`src/rtl/axis_packet_arbiter.sv`:
```
// N-to-1 AXI-Stream arbiter with packet-granularity round-robin.
// The granted input owns the output until its tlast beat is accepted; the data path is purely combinational.
module axis_packet_arbiter #(
    parameter int NUM_INPUTS     = 2,
    parameter int AXIS_BYTES     = 1,
    parameter int AXIS_USER_BITS = 1
) (
    input  logic                                 clk,
    input  logic                                 sreset,
    output logic [NUM_INPUTS-1:0]                axis_i_tready,
    input  logic [NUM_INPUTS-1:0]                axis_i_tvalid,
    input  logic [NUM_INPUTS-1:0]                axis_i_tlast,
    input  logic [NUM_INPUTS*AXIS_BYTES*8-1:0]   axis_i_tdata,
    input  logic [NUM_INPUTS*AXIS_USER_BITS-1:0] axis_i_tuser,
    input  logic [NUM_INPUTS-1:0]                axis_i_error,
    input  logic                                 axis_o_tready,
    output logic                                 axis_o_tvalid,
    output logic                                 axis_o_tlast,
    output logic [AXIS_BYTES*8-1:0]              axis_o_tdata,
    output logic [AXIS_USER_BITS-1:0]            axis_o_tuser,
    output logic                                 axis_o_error,
    output logic [NUM_INPUTS-1:0]                grant,
    output logic                                 busy
);

    localparam int DW    = AXIS_BYTES * 8;
    localparam int UW    = AXIS_USER_BITS;
    localparam int SEL_W = (NUM_INPUTS > 1) ? $clog2(NUM_INPUTS) : 1;
    localparam logic [SEL_W-1:0] SEL_LAST = SEL_W'(NUM_INPUTS - 1);

    typedef enum logic {
        ST_IDLE,
        ST_BUSY
    } state_t;

    state_t                  r_state;
    logic [SEL_W-1:0]        r_sel;
    logic [SEL_W-1:0]        r_rr_ptr;
    logic [NUM_INPUTS-1:0]   r_grant;
    logic                    r_busy;

    logic                    w_found;
    logic [SEL_W-1:0]        w_pick;
    logic [NUM_INPUTS-1:0]   w_pick_oh;
    logic                    w_done;
    int unsigned             w_idx;

    // Round-robin search: first valid input at or above rr_ptr, wrapping.
    always_comb begin
        w_found = 1'b0;
        w_pick  = '0;
        w_idx   = 0;
        for (int unsigned i = 0; i < NUM_INPUTS; i++) begin
            w_idx = 32'(r_rr_ptr) + i;
            if (w_idx >= NUM_INPUTS) begin
                w_idx = w_idx - NUM_INPUTS;
            end
            if (!w_found && axis_i_tvalid[SEL_W'(w_idx)]) begin
                w_found = 1'b1;
                w_pick  = SEL_W'(w_idx);
            end
        end
    end

    assign w_pick_oh = NUM_INPUTS'(1) << w_pick;

    always_comb begin
        axis_i_tready = '0;
        axis_o_tvalid = 1'b0;
        axis_o_tlast  = axis_i_tlast[r_sel];
        axis_o_tdata  = axis_i_tdata[int'(r_sel) * DW +: DW];
        axis_o_tuser  = axis_i_tuser[int'(r_sel) * UW +: UW];
        axis_o_error  = axis_i_error[r_sel];
        if (r_state == ST_BUSY) begin
            axis_o_tvalid        = axis_i_tvalid[r_sel];
            axis_i_tready[r_sel] = axis_o_tready;
        end
    end

    assign w_done = axis_o_tvalid & axis_o_tready & axis_o_tlast;

    always_ff @(posedge clk) begin
        if (sreset) begin
            r_state  <= ST_IDLE;
            r_sel    <= '0;
            r_rr_ptr <= '0;
            r_grant  <= '0;
            r_busy   <= 1'b0;
        end else begin
            case (r_state)
                ST_IDLE: begin
                    if (w_found) begin
                        r_state <= ST_BUSY;
                        r_sel   <= w_pick;
                        r_grant <= w_pick_oh;
                        r_busy  <= 1'b1;
                    end
                end
                ST_BUSY: begin
                    if (w_done) begin
                        r_state  <= ST_IDLE;
                        r_grant  <= '0;
                        r_busy   <= 1'b0;
                        r_rr_ptr <= (r_sel == SEL_LAST) ? '0 : r_sel + 1'b1;
                    end
                end
                default: r_state <= ST_IDLE;
            endcase
        end
    end

    assign grant = r_grant;
    assign busy  = r_busy;

endmodule

```
`config.mk`:
```
export PLATFORM = ihp-sg13g2
export DESIGN_NAME = axis_packet_arbiter
export DESIGN_NICKNAME = d
export VERILOG_FILES = /design/src/rtl/axis_packet_arbiter.sv
export SDC_FILE = /design/constraint.sdc
export NUM_CORES = 1
export LEC_CHECK = 0
export BUFFER_PORTS_ARGS = -buffer_cell sg13g2_buf_2
export CAP_MARGIN = 15
export CORE_AREA = 20 20 83 86
export CTS_CLUSTER_DIAMETER = 60
export DETAILED_ROUTE_END_ITERATION = 6
export DIE_AREA = 0 0 103 106
export GPL_TIMING_DRIVEN = 0
export PLACE_DENSITY_LB_ADDON = 0.08
export SLEW_MARGIN = 30
export SYNTH_ARGS = -nofsm -noshare
export SYNTH_HDL_FRONTEND = slang
export SYNTH_SLANG_ARGS = --single-unit
export TNS_END_PERCENT = 100
```
`constraint.sdc`:
```
create_clock -name clk -period 2.3 [get_ports clk]
set_clock_uncertainty 0.05 [all_clocks]
set_input_delay 0.115 -clock clk [delete_from_list [all_inputs] [get_ports clk]]
set_output_delay 0.115 -clock clk [all_outputs]
set_load 0.05 [all_outputs]
```
After elaboration in Yosys (flattened, before gate mapping). Index checks and enable logic that the tools add are counted.

$add $sub $neg: 4. Magnitude comparators: 6. Equality and inequality tests: 2. Shifts and indexed selects: 3. Mux-type cells: 30. Bitwise gates (word level): 4. Reduce and logical (&&, ||, !) cells: 6.

Operators by type and width (count): $mux W1 (23); $shiftx A16 B5 Y8 (1); $lt A1 B2 Y1 const B (3); $mux W2 (3); $reduce_and A2 Y1 (3); $pmux W1 S2 (2); $pmux W2 S2 (1); $add A1 B1 Y2 const B (1); $and A1 B1 Y1 (2); $and A2 B2 Y2 (1); $ge A1 B2 Y1 const B (1); $ge A2 B2 Y1 const B (1); $logic_and A1 B1 Y1 (2); $ne A2 B1 Y1 const B (1); $ne A2 B2 Y1 const B (1); $shiftx A2 B2 Y1 (1); $shl A1 B1 Y2 const A (1); $sub A1 B1 Y1 const B (2); $add A1 B1 Y1 const B (1); $demux W1 S1 (1); $ge A1 B1 Y1 const B (1); $logic_not A1 Y1 (1); $not A1 Y1 (1).

Flip-flop bits (word level): 6. Bits of input ports: 27. Output and inout bits: 17. Word-level logic and storage cells: 60.

Depth between registers and ports, before layout. Gate-level depths: netlist of the first run.

Word-level depth: 11. Mapped depth: 5. Depth with buffers taken out: 4.

Worst setup path after synthesis of the first run. OpenSTA, ideal clock, no wires.

Path type: reg-to-output. Start point: register r_sel. End point: output port axis_i_tready[0]. Arrival time: 0.950 ns. Data required time: 2.135 ns. Setup slack: 1.185 ns. Cell stages (with the launch flop): 4. Buffers on the path: 2. Path through: dfrbpq_1 > buf_8 > buf_1 > nor3_1.

Cells in the longest elaborated chain, start to end: 6. Elaborated cells between the ends (all ways): 7. Those cells by class: order compare: 2; mux: 3; bitwise: 1; reduce/logical: 1.

Ends and longest elaborated chain: from (decl) (line 37) `logic [SEL_W-1:0] r_sel;`; from (signal assigned) (line 94) `r_sel <= w_pick;`; $lt A1 B2 Y1 (not written as such) / $ge A1 B1 Y1 (equally long branches) (line 76) `axis_i_tready[r_sel] = axis_o_tready;`; $logic_and A1 B1 Y1 (not written as such) (line 76); $mux W1 (not written as such) (line 76); $demux W1 S1 * (line 76); $and A2 B2 Y2 (no source line) *; $mux W2 * (line 74) `if (r_state == ST_BUSY) begin`; to (decl) (line 10) `output logic [NUM_INPUTS-1:0] axis_i_tready,`.

Mark *: on every way between the ends. The rest lies on a longest branch, timed or not.

Worst setup path in the final report of the first run.
Start point: register r_sel. End point: output port axis_o_tdata[5].

Cells in the longest elaborated chain, start to end: 1.

Ends and longest elaborated chain: $shiftx A16 B5 Y8 (line 71) `axis_o_tdata = axis_i_tdata[int'(r_sel) * DW +: DW];`; to (decl) (line 19) `output logic [AXIS_BYTES*8-1:0] axis_o_tdata,`.

Every way passes these cells.

==> results of run 1 <==
## worst min-delay path by stage
stage / slack (ns) / cells after the start / to
floorplan: 0.12 / 1 / busy
global placement: 0.24 / 2 / busy
detailed placement: 0.24 / 2 / r_sel
CTS: 0.08 / 2 / r_sel
global route: 0.09 / 2 / busy
finish: 0.08 / 2 / busy
## layer usage
metal | wire length [um] | global-route usage | part of all wire | up-vias
Metal5 | 0 | 0 | 0 | -
Metal3 | 1350 | 0.0579 | 0.56 | 0
Metal2 | 1070 | 0.0602 | 0.44 | 210
Metal4 | 0 | 0 | 0 | 0
Metal1 | - | - | - | 265
## stage by stage
| stage | instances | cell area [um^2] | power (mW) | setup WS, ns |
|---|---|---|---|---|
| 6_report | 98 | 1250 | 0.298 | 1.07 |
| 3_3_place_gp | 94 | 1210 | 0.251 | 1.27 |
| 5_1_grt | 98 | 1250 | 0.310 | 0.988 |
| 3_5_place_dp | 95 | 1220 | 0.252 | 1.21 |
| 4_1_cts | 98 | 1250 | 0.301 | 1.04 |
| 2_1_floorplan | 51 | 822 | 0.214 | 1.18 |
## worst reg2reg max path, stage by stage, from the launching register on
cell,delay [ns]
dfrbpq_1,0.18
buf_8,0.09
mux2_2,0.15
and4_2,0.23
mux2_1,0.18
nor2_1,0.05
## cell usage in the layout, fill, tap and decap left out
cell and n:
buf_2 46, mux2_1 12, dfrbpq_1 6, tiehi 6
inv_1 3, nor3_1 3, a21oi_1 3, nand2_1 3
buf_1 2, o21ai_1 2, nand3b_1 2, nor2_1 2
nand3_1 2, buf_8 1, and2_1 1, mux2_2 1
and3_1 1, and4_2 1, nand2b_1 1
## cells in the mapped netlist
library cell  instances  share of area
inv_1                 3          0.021
buf_1                 1         0.0092
nand3b_1              2          0.032
dfrbpq_1              6           0.37
and3_1                1          0.016
mux2_2                1          0.025
nand2b_1              1          0.012
tiehi                 1         0.0092
mux2_1               12           0.28
buf_8                 1          0.030
nor2_1                2          0.018
and2_1                1          0.012
nor3_1                3          0.035
o21ai_1               2          0.023
a21oi_1               3          0.035
nand3_1               2          0.023
nand2_1               3          0.028
and4_2                1          0.021
## sequential cells by signal (all words and copies together), names as in the netlist
| name | flops |
|---|---|
| busy | 1 |
| grant | 2 |
| r_rr_ptr | 1 |
| r_sel | 1 |
| r_state | 1 |
## cell type report
class,instances,area [um^2]
Clock buffer,3,27.2
Inverter,3,16.3
Multi-Input combinational cell,34,437
Fill cell,265,2530
Timing Repair Buffer,44,397
Buffer,2,30.8
Tie cell,6,43.5
Sequential cell,6,294
## power groups by stage
| stage | Sequential, mW | Clock [mW] | Combinational (mW) |
|---|---|---|---|
| final | 0.151 | 0.0489 | 0.0979 |
| after global routing | 0.151 | 0.0554 | 0.104 |
| after detailed placement | 0.153 | 0 | 0.0990 |
| after CTS | 0.151 | 0.0507 | 0.0994 |
| after global placement | 0.153 | 0 | 0.0983 |
| after floorplan | 0.158 | 0 | 0.0560 |
## cells by family after synthesis
family,count (synthesis),synth area share
AND/OR/NAND/NOR,16,0.196
multiplexers,13,0.303
flip-flops,6,0.374
AO/OA/AOI/OAI,5,0.0577
buffers and inverters,5,0.0600
other,1,0.00924
==> reports/summary.txt, run 1 <==
Worst EP arrival: 1.07 ns
Clock latency on the worst-skew pair: 0.14 ns
CP top delay family: buffers and inverters
Mapped Cells: 46
R2R setup slack: 1.26 ns
Hold WS: 0.0827 ns
Critical path's most frequent cell: buf_1
Achievable Freq: 810 MHz
Diodes inserted: 0
Cell count of the worst reg-to-reg path: 5
Tap Cells: 0
Flop pwr share: 0.507
Setup CP Type: register to output port
YS warnings: 1
Total global-route track usage: 0.0296
GRT overflow: 0
Pwr Density: 239 nW/um^2
Die ar.: 10900 um^2
First-pass GRT wire length: 3320 um
Final hold violations: 0
RSZ-0062 raised after global routing: no
PortBufs: 43
Max FO, Critical Path: 8
Slowest stage cell, crit path: mux2_1
Worst Setup EP: axis_o_tdata[5]
Peak VDD IR: 1120 uV
Routed vias/inst: 4.85
Num rows: 16
Synthesized area: 786 um^2
Power share of the combinational group: 0.329
Vias in the first global route: 499
Nets: 127
Worst Path Required: 2.13 ns
DP Wirelength: 2150 um
Starting DRT DRC Count: 13
CP startpoint kind: register
GPL Wtd Cong: 0.549
P_int: 0.214 mW
DRC: 0
Setup bufs post-CTS: 0
Post-synthesis sequential area ratio: 0.374
CP max stage delay: 0.21 ns
Via count: 475
Wire per inst: 24.6 um
Initial core utilization: 0.208
Seq cells post-synth: 6
Rel. slew slack: 0.912
CP Capture Type: output port
Setup total negative slack: 0 ns
Final min period: 1.23 ns
TritonCTS clock tree: built
Outcome: completed
Post-Route WL: 2410 um
Switching portion of total power: 0.281
Layout area overhead: 58.7%
Max-fanout violation count: 0
Worst path depth: 5
Reg2reg end: r_rr_ptr
1st-pass router iterations: 3
Final slew viol count: 0
Num CTS Buffers: 3
Bufs on Longest Clock Path: 2
R2r startpoint: r_sel
DIE WIDTH: 103 um
Period utilisation layout: 0.537
Leakage power total: 163 nW
Worst Tran Pin Value: 0.222 ns
HP Start: sreset
CP Launch Point: r_sel
Root Buffer: buf_2
Psw: 0.0837 mW
Count of hold-fix buffers inserted at cts: 0
Number of top-level pins: 44
Cells along the critical path: buf_8 > buf_1 > buf_1 > mux2_1 > buf_2
Max-cap violations: 0
Synth Area per Inst: 17.1 um^2
CTS Sinks: 6
Worst Hold Class: input pin to register
CTS resizes: 0
Die H: 106 um
CORE AREA: 3770 um^2
Antenna-violating nets left: 0
Setup violators final: 0
Share of layout cells above drive strength 1: 0.500
Largest net degree at the start of global routing: 9
H-Tree Depth: 1
Clock share of power: 0.164
Initial antenna violation count: 0
Final Util: 0.330
Synth cell types: 18
Reg clk slew, reported paths: 0.04 ns
Worst Path Buf+Inv: 4
(Power assumes the default switching activity.)
==> run 2: changes to the inputs <==
==> constraint.sdc (replaced) <==
create_clock -name clk -period 1.1 [get_ports clk]
set_clock_uncertainty 0.05 [all_clocks]
set_input_delay 0.055 -clock clk [delete_from_list [all_inputs] [get_ports clk]]
set_output_delay 0.055 -clock clk [all_outputs]
set_load 0.05 [all_outputs]
==> run 2 against run 1 <==
Effect of this change:
- global-route usage stayed put
- power is 110% higher
- combinational power is 110% higher
- sequential cell count stayed put
- clock power is 110% higher
- routed wire length is 0.99% higher
- cell count stayed put
- highest routed layer unchanged
- cell area is 1.5% higher
- die area stayed put
- critical path depth stayed put
- core utilization is 0.48 points higher
- largest cell class is now non-clock buffers
==> reports/summary.txt, run 2 (synthesis results as in run 1) <==
Outcome: completed
Max FO, Critical Path: 7
Max-fanout violation count: 0
Area post-placement: 1220 um^2
GR peak layer: Metal2
1st-pass router iterations: 3
GRT overflow: 0
Worst Hold Class: input pin to register
Nets: 127
Tap Cells: 0
DIE WIDTH: 103 um
H-Tree Depth: 1
Setup CP Type: register to register
Final hold violations: 0
Num rows: 16
Setup bufs post-CTS: 0
Peak VDD IR: 2310 uV
Initial antenna violation count: 0
GPL Wtd Cong: 0.549
Total global-route track usage: 0.0296
Final min period: 1.04 ns
DP Wirelength: 2150 um
Wire per inst: 24.9 um
Post-route cell area: 1260 um^2
Pwr Density: 496 nW/um^2
Leakage power total: 162 nW
Antenna-violating nets left: 0
Root Buffer: buf_2
Num CTS Buffers: 3
Number of top-level pins: 44
Layout area overhead: 61.0%
Period utilisation layout: 0.942
Starting DRT DRC Count: 13
Die ar.: 10900 um^2
Via count: 477
CP startpoint kind: register
Max reg flops: 2
CP Capture Type: register
Worst Tran Pin Value: 0.220 ns
TritonCTS clock tree: built
Metal2 Use GR: 0.0602
Routed vias/inst: 4.87
Clock latency on the worst-skew pair: 0.14 ns
CORE AREA: 3770 um^2
R2R setup slack: 0.06 ns
Max-cap violations: 0
First-pass GRT wire length: 3320 um
Worst EP arrival: 1.01 ns
RSZ-0062 raised after global routing: no
GR Util Metal4: 0
Bufs on Longest Clock Path: 2
Rel. slew slack: 0.912
Initial core utilization: 0.208
Setup violators final: 0
Setup total negative slack: 0 ns
Vias in the first global route: 498
GRT Metal3 Usage: 0.0579
Share of layout cells above drive strength 1: 0.520
Achievable Freq: 965 MHz
Most common cell after layout, fill and taps aside: buf_2
CTS Sinks: 6
Most frequent cells in the layout: buf_2 (47), mux2_1 (12), dfrbpq_1 (6), tiehi (6)
Final slew viol count: 0
Reg clk slew, reported paths: 0.04 ns
Post-Route WL: 2440 um
Largest net degree at the start of global routing: 9
DRC: 0
PortBufs: 43
Die H: 106 um
Worst Path Required: 1.07 ns
Diodes inserted: 0
Fillers: 268
==> run 2: what timing repair did <==
item	4_1_cts	5_1_grt
gates cloned	0	0
hold buffers	0	0
setup endpoints to repair	8	7
resized for setup	2	2
pin swaps	0	0
hold endpoints to repair	0	0
==> run 2: layer usage <==
layer | routed length (um) | share of wire | vias up
Metal1 | - | - | 265
Metal2 | 1090 | 0.45 | 212
Metal3 | 1350 | 0.55 | 0
Metal4 | 0 | 0 | 0
Metal5 | 0 | 0 | -
==> run 2: path summary, 6_finish.rpt <==
kind,startpoint,endpoint,cells after the start
worst min-delay path,sreset,busy,2
worst max register to register,r_sel,r_rr_ptr,5
worst max-delay path,r_sel,r_rr_ptr,5
worst min register to register,busy,busy,2
==> run 2: per-stage QoR <==
stage                     cells  setup slack, ns  hold WS (ns)  total power, mW   util
after global placement       94           0.0675         0.178            0.525  0.321
after CTS                    98          0.00114        0.0234            0.631  0.332
after global routing         98           0.0151        0.0274            0.653  0.335
final                        98           0.0638        0.0240            0.627  0.335
after floorplan              51           0.0235        0.0577            0.448      -
after detailed placement     95           0.0710         0.178            0.526  0.323
==> run 2: area by class of cell <==
class	count	area [um^2]	share of cell area
buffer	2	32.7	0.0258
clock buffer	3	27.2	0.0215
inverter	3	16.3	0.0129
multi-input combinational	34	437	0.346
sequential	6	294	0.232
tie	6	43.5	0.0344
timing repair buffer	44	414	0.327
==> run 2: report_power, final <==
group          internal [mW]  switching [mW]
sequential             0.311         0.00532
combinational         0.0871           0.122
clock                 0.0535          0.0484
==> run 2: critical path: stages, from the launching register on <==
cell and delay [ns]:
dfrbpq_1 0.18, buf_8 0.09, mux2_2 0.15, and4_2 0.23, mux2_1 0.18, nor2_1 0.05
==> run 3: changes to the inputs <==
--- a/config.mk
+++ b/config.mk
@@ -11,7 +11,6 @@
 export CTS_CLUSTER_DIAMETER = 60
 export DETAILED_ROUTE_END_ITERATION = 6
 export DIE_AREA = 0 0 103 106
-export GPL_TIMING_DRIVEN = 0
 export PLACE_DENSITY_LB_ADDON = 0.08
 export SLEW_MARGIN = 30
 export SYNTH_ARGS = -nofsm -noshare
==> run 3 against run 2 <==
Effect of this change:
- sequential cell count stayed put
- combinational power fell by 4%
- power fell by 0.73%
- first-iteration DRC count shrank 23%
- register-to-register slack better by 0.05 ns
- routed wire length is 2.1% higher
- sequential power barely moved
- cell count decreased by 1.0%
- fmax increased by 4.8%
- cell area decreased by 3.2%
- core utilization fell by 1.1 points
- largest cell class is now multi-input gates
- largest power group unchanged
==> reports/summary.txt, run 3 (synthesis results as in run 1) <==
Outcome: completed
R2r startpoint: r_sel
Setup total negative slack: 0 ns
DIE WIDTH: 103 um
Antenna-violating nets left: 0
TritonCTS clock tree: built
Setup violators final: 0
Worst Path Required: 1.08 ns
Number of top-level pins: 44
GRT overflow: 0
Num CTS Buffers: 3
Fillers: 266
Final Util: 0.325
Routed vias/inst: 4.89
CORE AREA: 3770 um^2
Pre-CTS setup slack: 0.123 ns
CP Capture Type: register
DP Wirelength: 2220 um
PortBufs: 43
Share of layout cells above drive strength 1: 0.505
Total global-route track usage: 0.0328
Period utilisation layout: 0.899
Cell count of the worst reg-to-reg path: 4
RSZ-0062 raised after global routing: no
Peak VDD IR: 4220 uV
First-pass GRT wire length: 3680 um
Fin cells: 97
CTS Sinks: 6
Area post-placement: 1200 um^2
H-Tree Depth: 1
Nets: 126
Die ar.: 10900 um^2
Placed insts: 94
DRC: 0
CP startpoint kind: register
Root Buffer: buf_2
CTS resizes: 0
Post-Route WL: 2490 um
Final hold violations: 0
Metal2 WL: 1120 um
Max reg flops: 2
Pwr Density: 508 nW/um^2
Via count: 474
GPL Wtd Cong: 0.551
Count of hold-fix buffers inserted at cts: 0
Largest net degree at the start of global routing: 9
WHS Endpoint: grant[1]
Rel. slew slack: 0.915
Setup CP Type: register to register
Layout area overhead: 55.9%
Starting DRT DRC Count: 10
Worst EP arrival: 0.97 ns
Leakage power total: 163 nW
R2R setup slack: 0.11 ns
Initial antenna violation count: 0
Worst Hold Class: input pin to register
Worst Hold Depth: 2
Final slew viol count: 0
Reg2reg end: r_rr_ptr
Bufs on Longest Clock Path: 2
Num rows: 16
Die H: 106 um
Post-route cell area: 1220 um^2
Hold WS: 0.0212 ns
Most common cell after layout, fill and taps aside: buf_2
Vias in the first global route: 504
Worst Tran Pin Value: 0.214 ns
Clock latency on the worst-skew pair: 0.15 ns
Reg clk slew, reported paths: 0.04 ns
HP Start: sreset
Design Power: 0.622 mW
Most frequent cells in the layout: buf_2 (47), mux2_1 (12), dfrbpq_1 (6), tiehi (6)
Final min period: 0.989 ns
Wire per inst: 25.7 um
Tap Cells: 0
Metal3 routed WL: 1360 um
Diodes inserted: 0
Achievable Freq: 1010 MHz
Max-fanout violation count: 0
WL Metal4: 11 um
Initial core utilization: 0.208
Max-cap violations: 0
1st-pass router iterations: 3
Setup bufs post-CTS: 0
Max FO, Critical Path: 5
Setup ws final: 0.111 ns
## run 3: cell count changes in the layout (fill, tap and decap cells not counted)
cell,before,now
buf_8,2,0
buf_1,0,1
## run 3: how the worst max path moves through the flow
stage               startpoint               to  cells past startpoint
floorplan                r_sel         r_rr_ptr                      5
global placement         r_sel         r_rr_ptr                      4
detailed placement       r_sel         r_rr_ptr                      4
CTS                      r_sel  axis_o_tdata[3]                      3
global route             r_sel  axis_o_tdata[4]                      3
finish                   r_sel         r_rr_ptr                      4
## run 3: layout make-up
cell class / instances / area, um^2 / share of cell area
multi-input combinational: 34 / 437 / 0.357
timing repair buffer: 45 / 406 / 0.332
sequential: 6 / 294 / 0.240
tie: 6 / 43.5 / 0.0356
clock buffer: 3 / 27.2 / 0.0222
inverter: 3 / 16.3 / 0.0133
## run 3: report_power, final
| part | switching [mW] | internal [mW] |
|---|---|---|
| logic | 0.120 | 0.0802 |
| clock network | 0.0510 | 0.0536 |
| registers | 0.00661 | 0.311 |
## run 3: worst max-delay path, stage by stage (launching register included)
cell      delay, ns
dfrbpq_1       0.21
mux2_2         0.16
and4_2         0.23
mux2_1         0.18
nor2_1         0.05
## run 3: layer usage
metal | part of all wire | track usage | vias to the layer above
Metal3 | 0.55 | 0.0589 | 2
Metal1 | - | - | 262
Metal2 | 0.45 | 0.0745 | 210
Metal4 | 0.0044 | 0 | 0
Metal5 | 0 | 0 | -
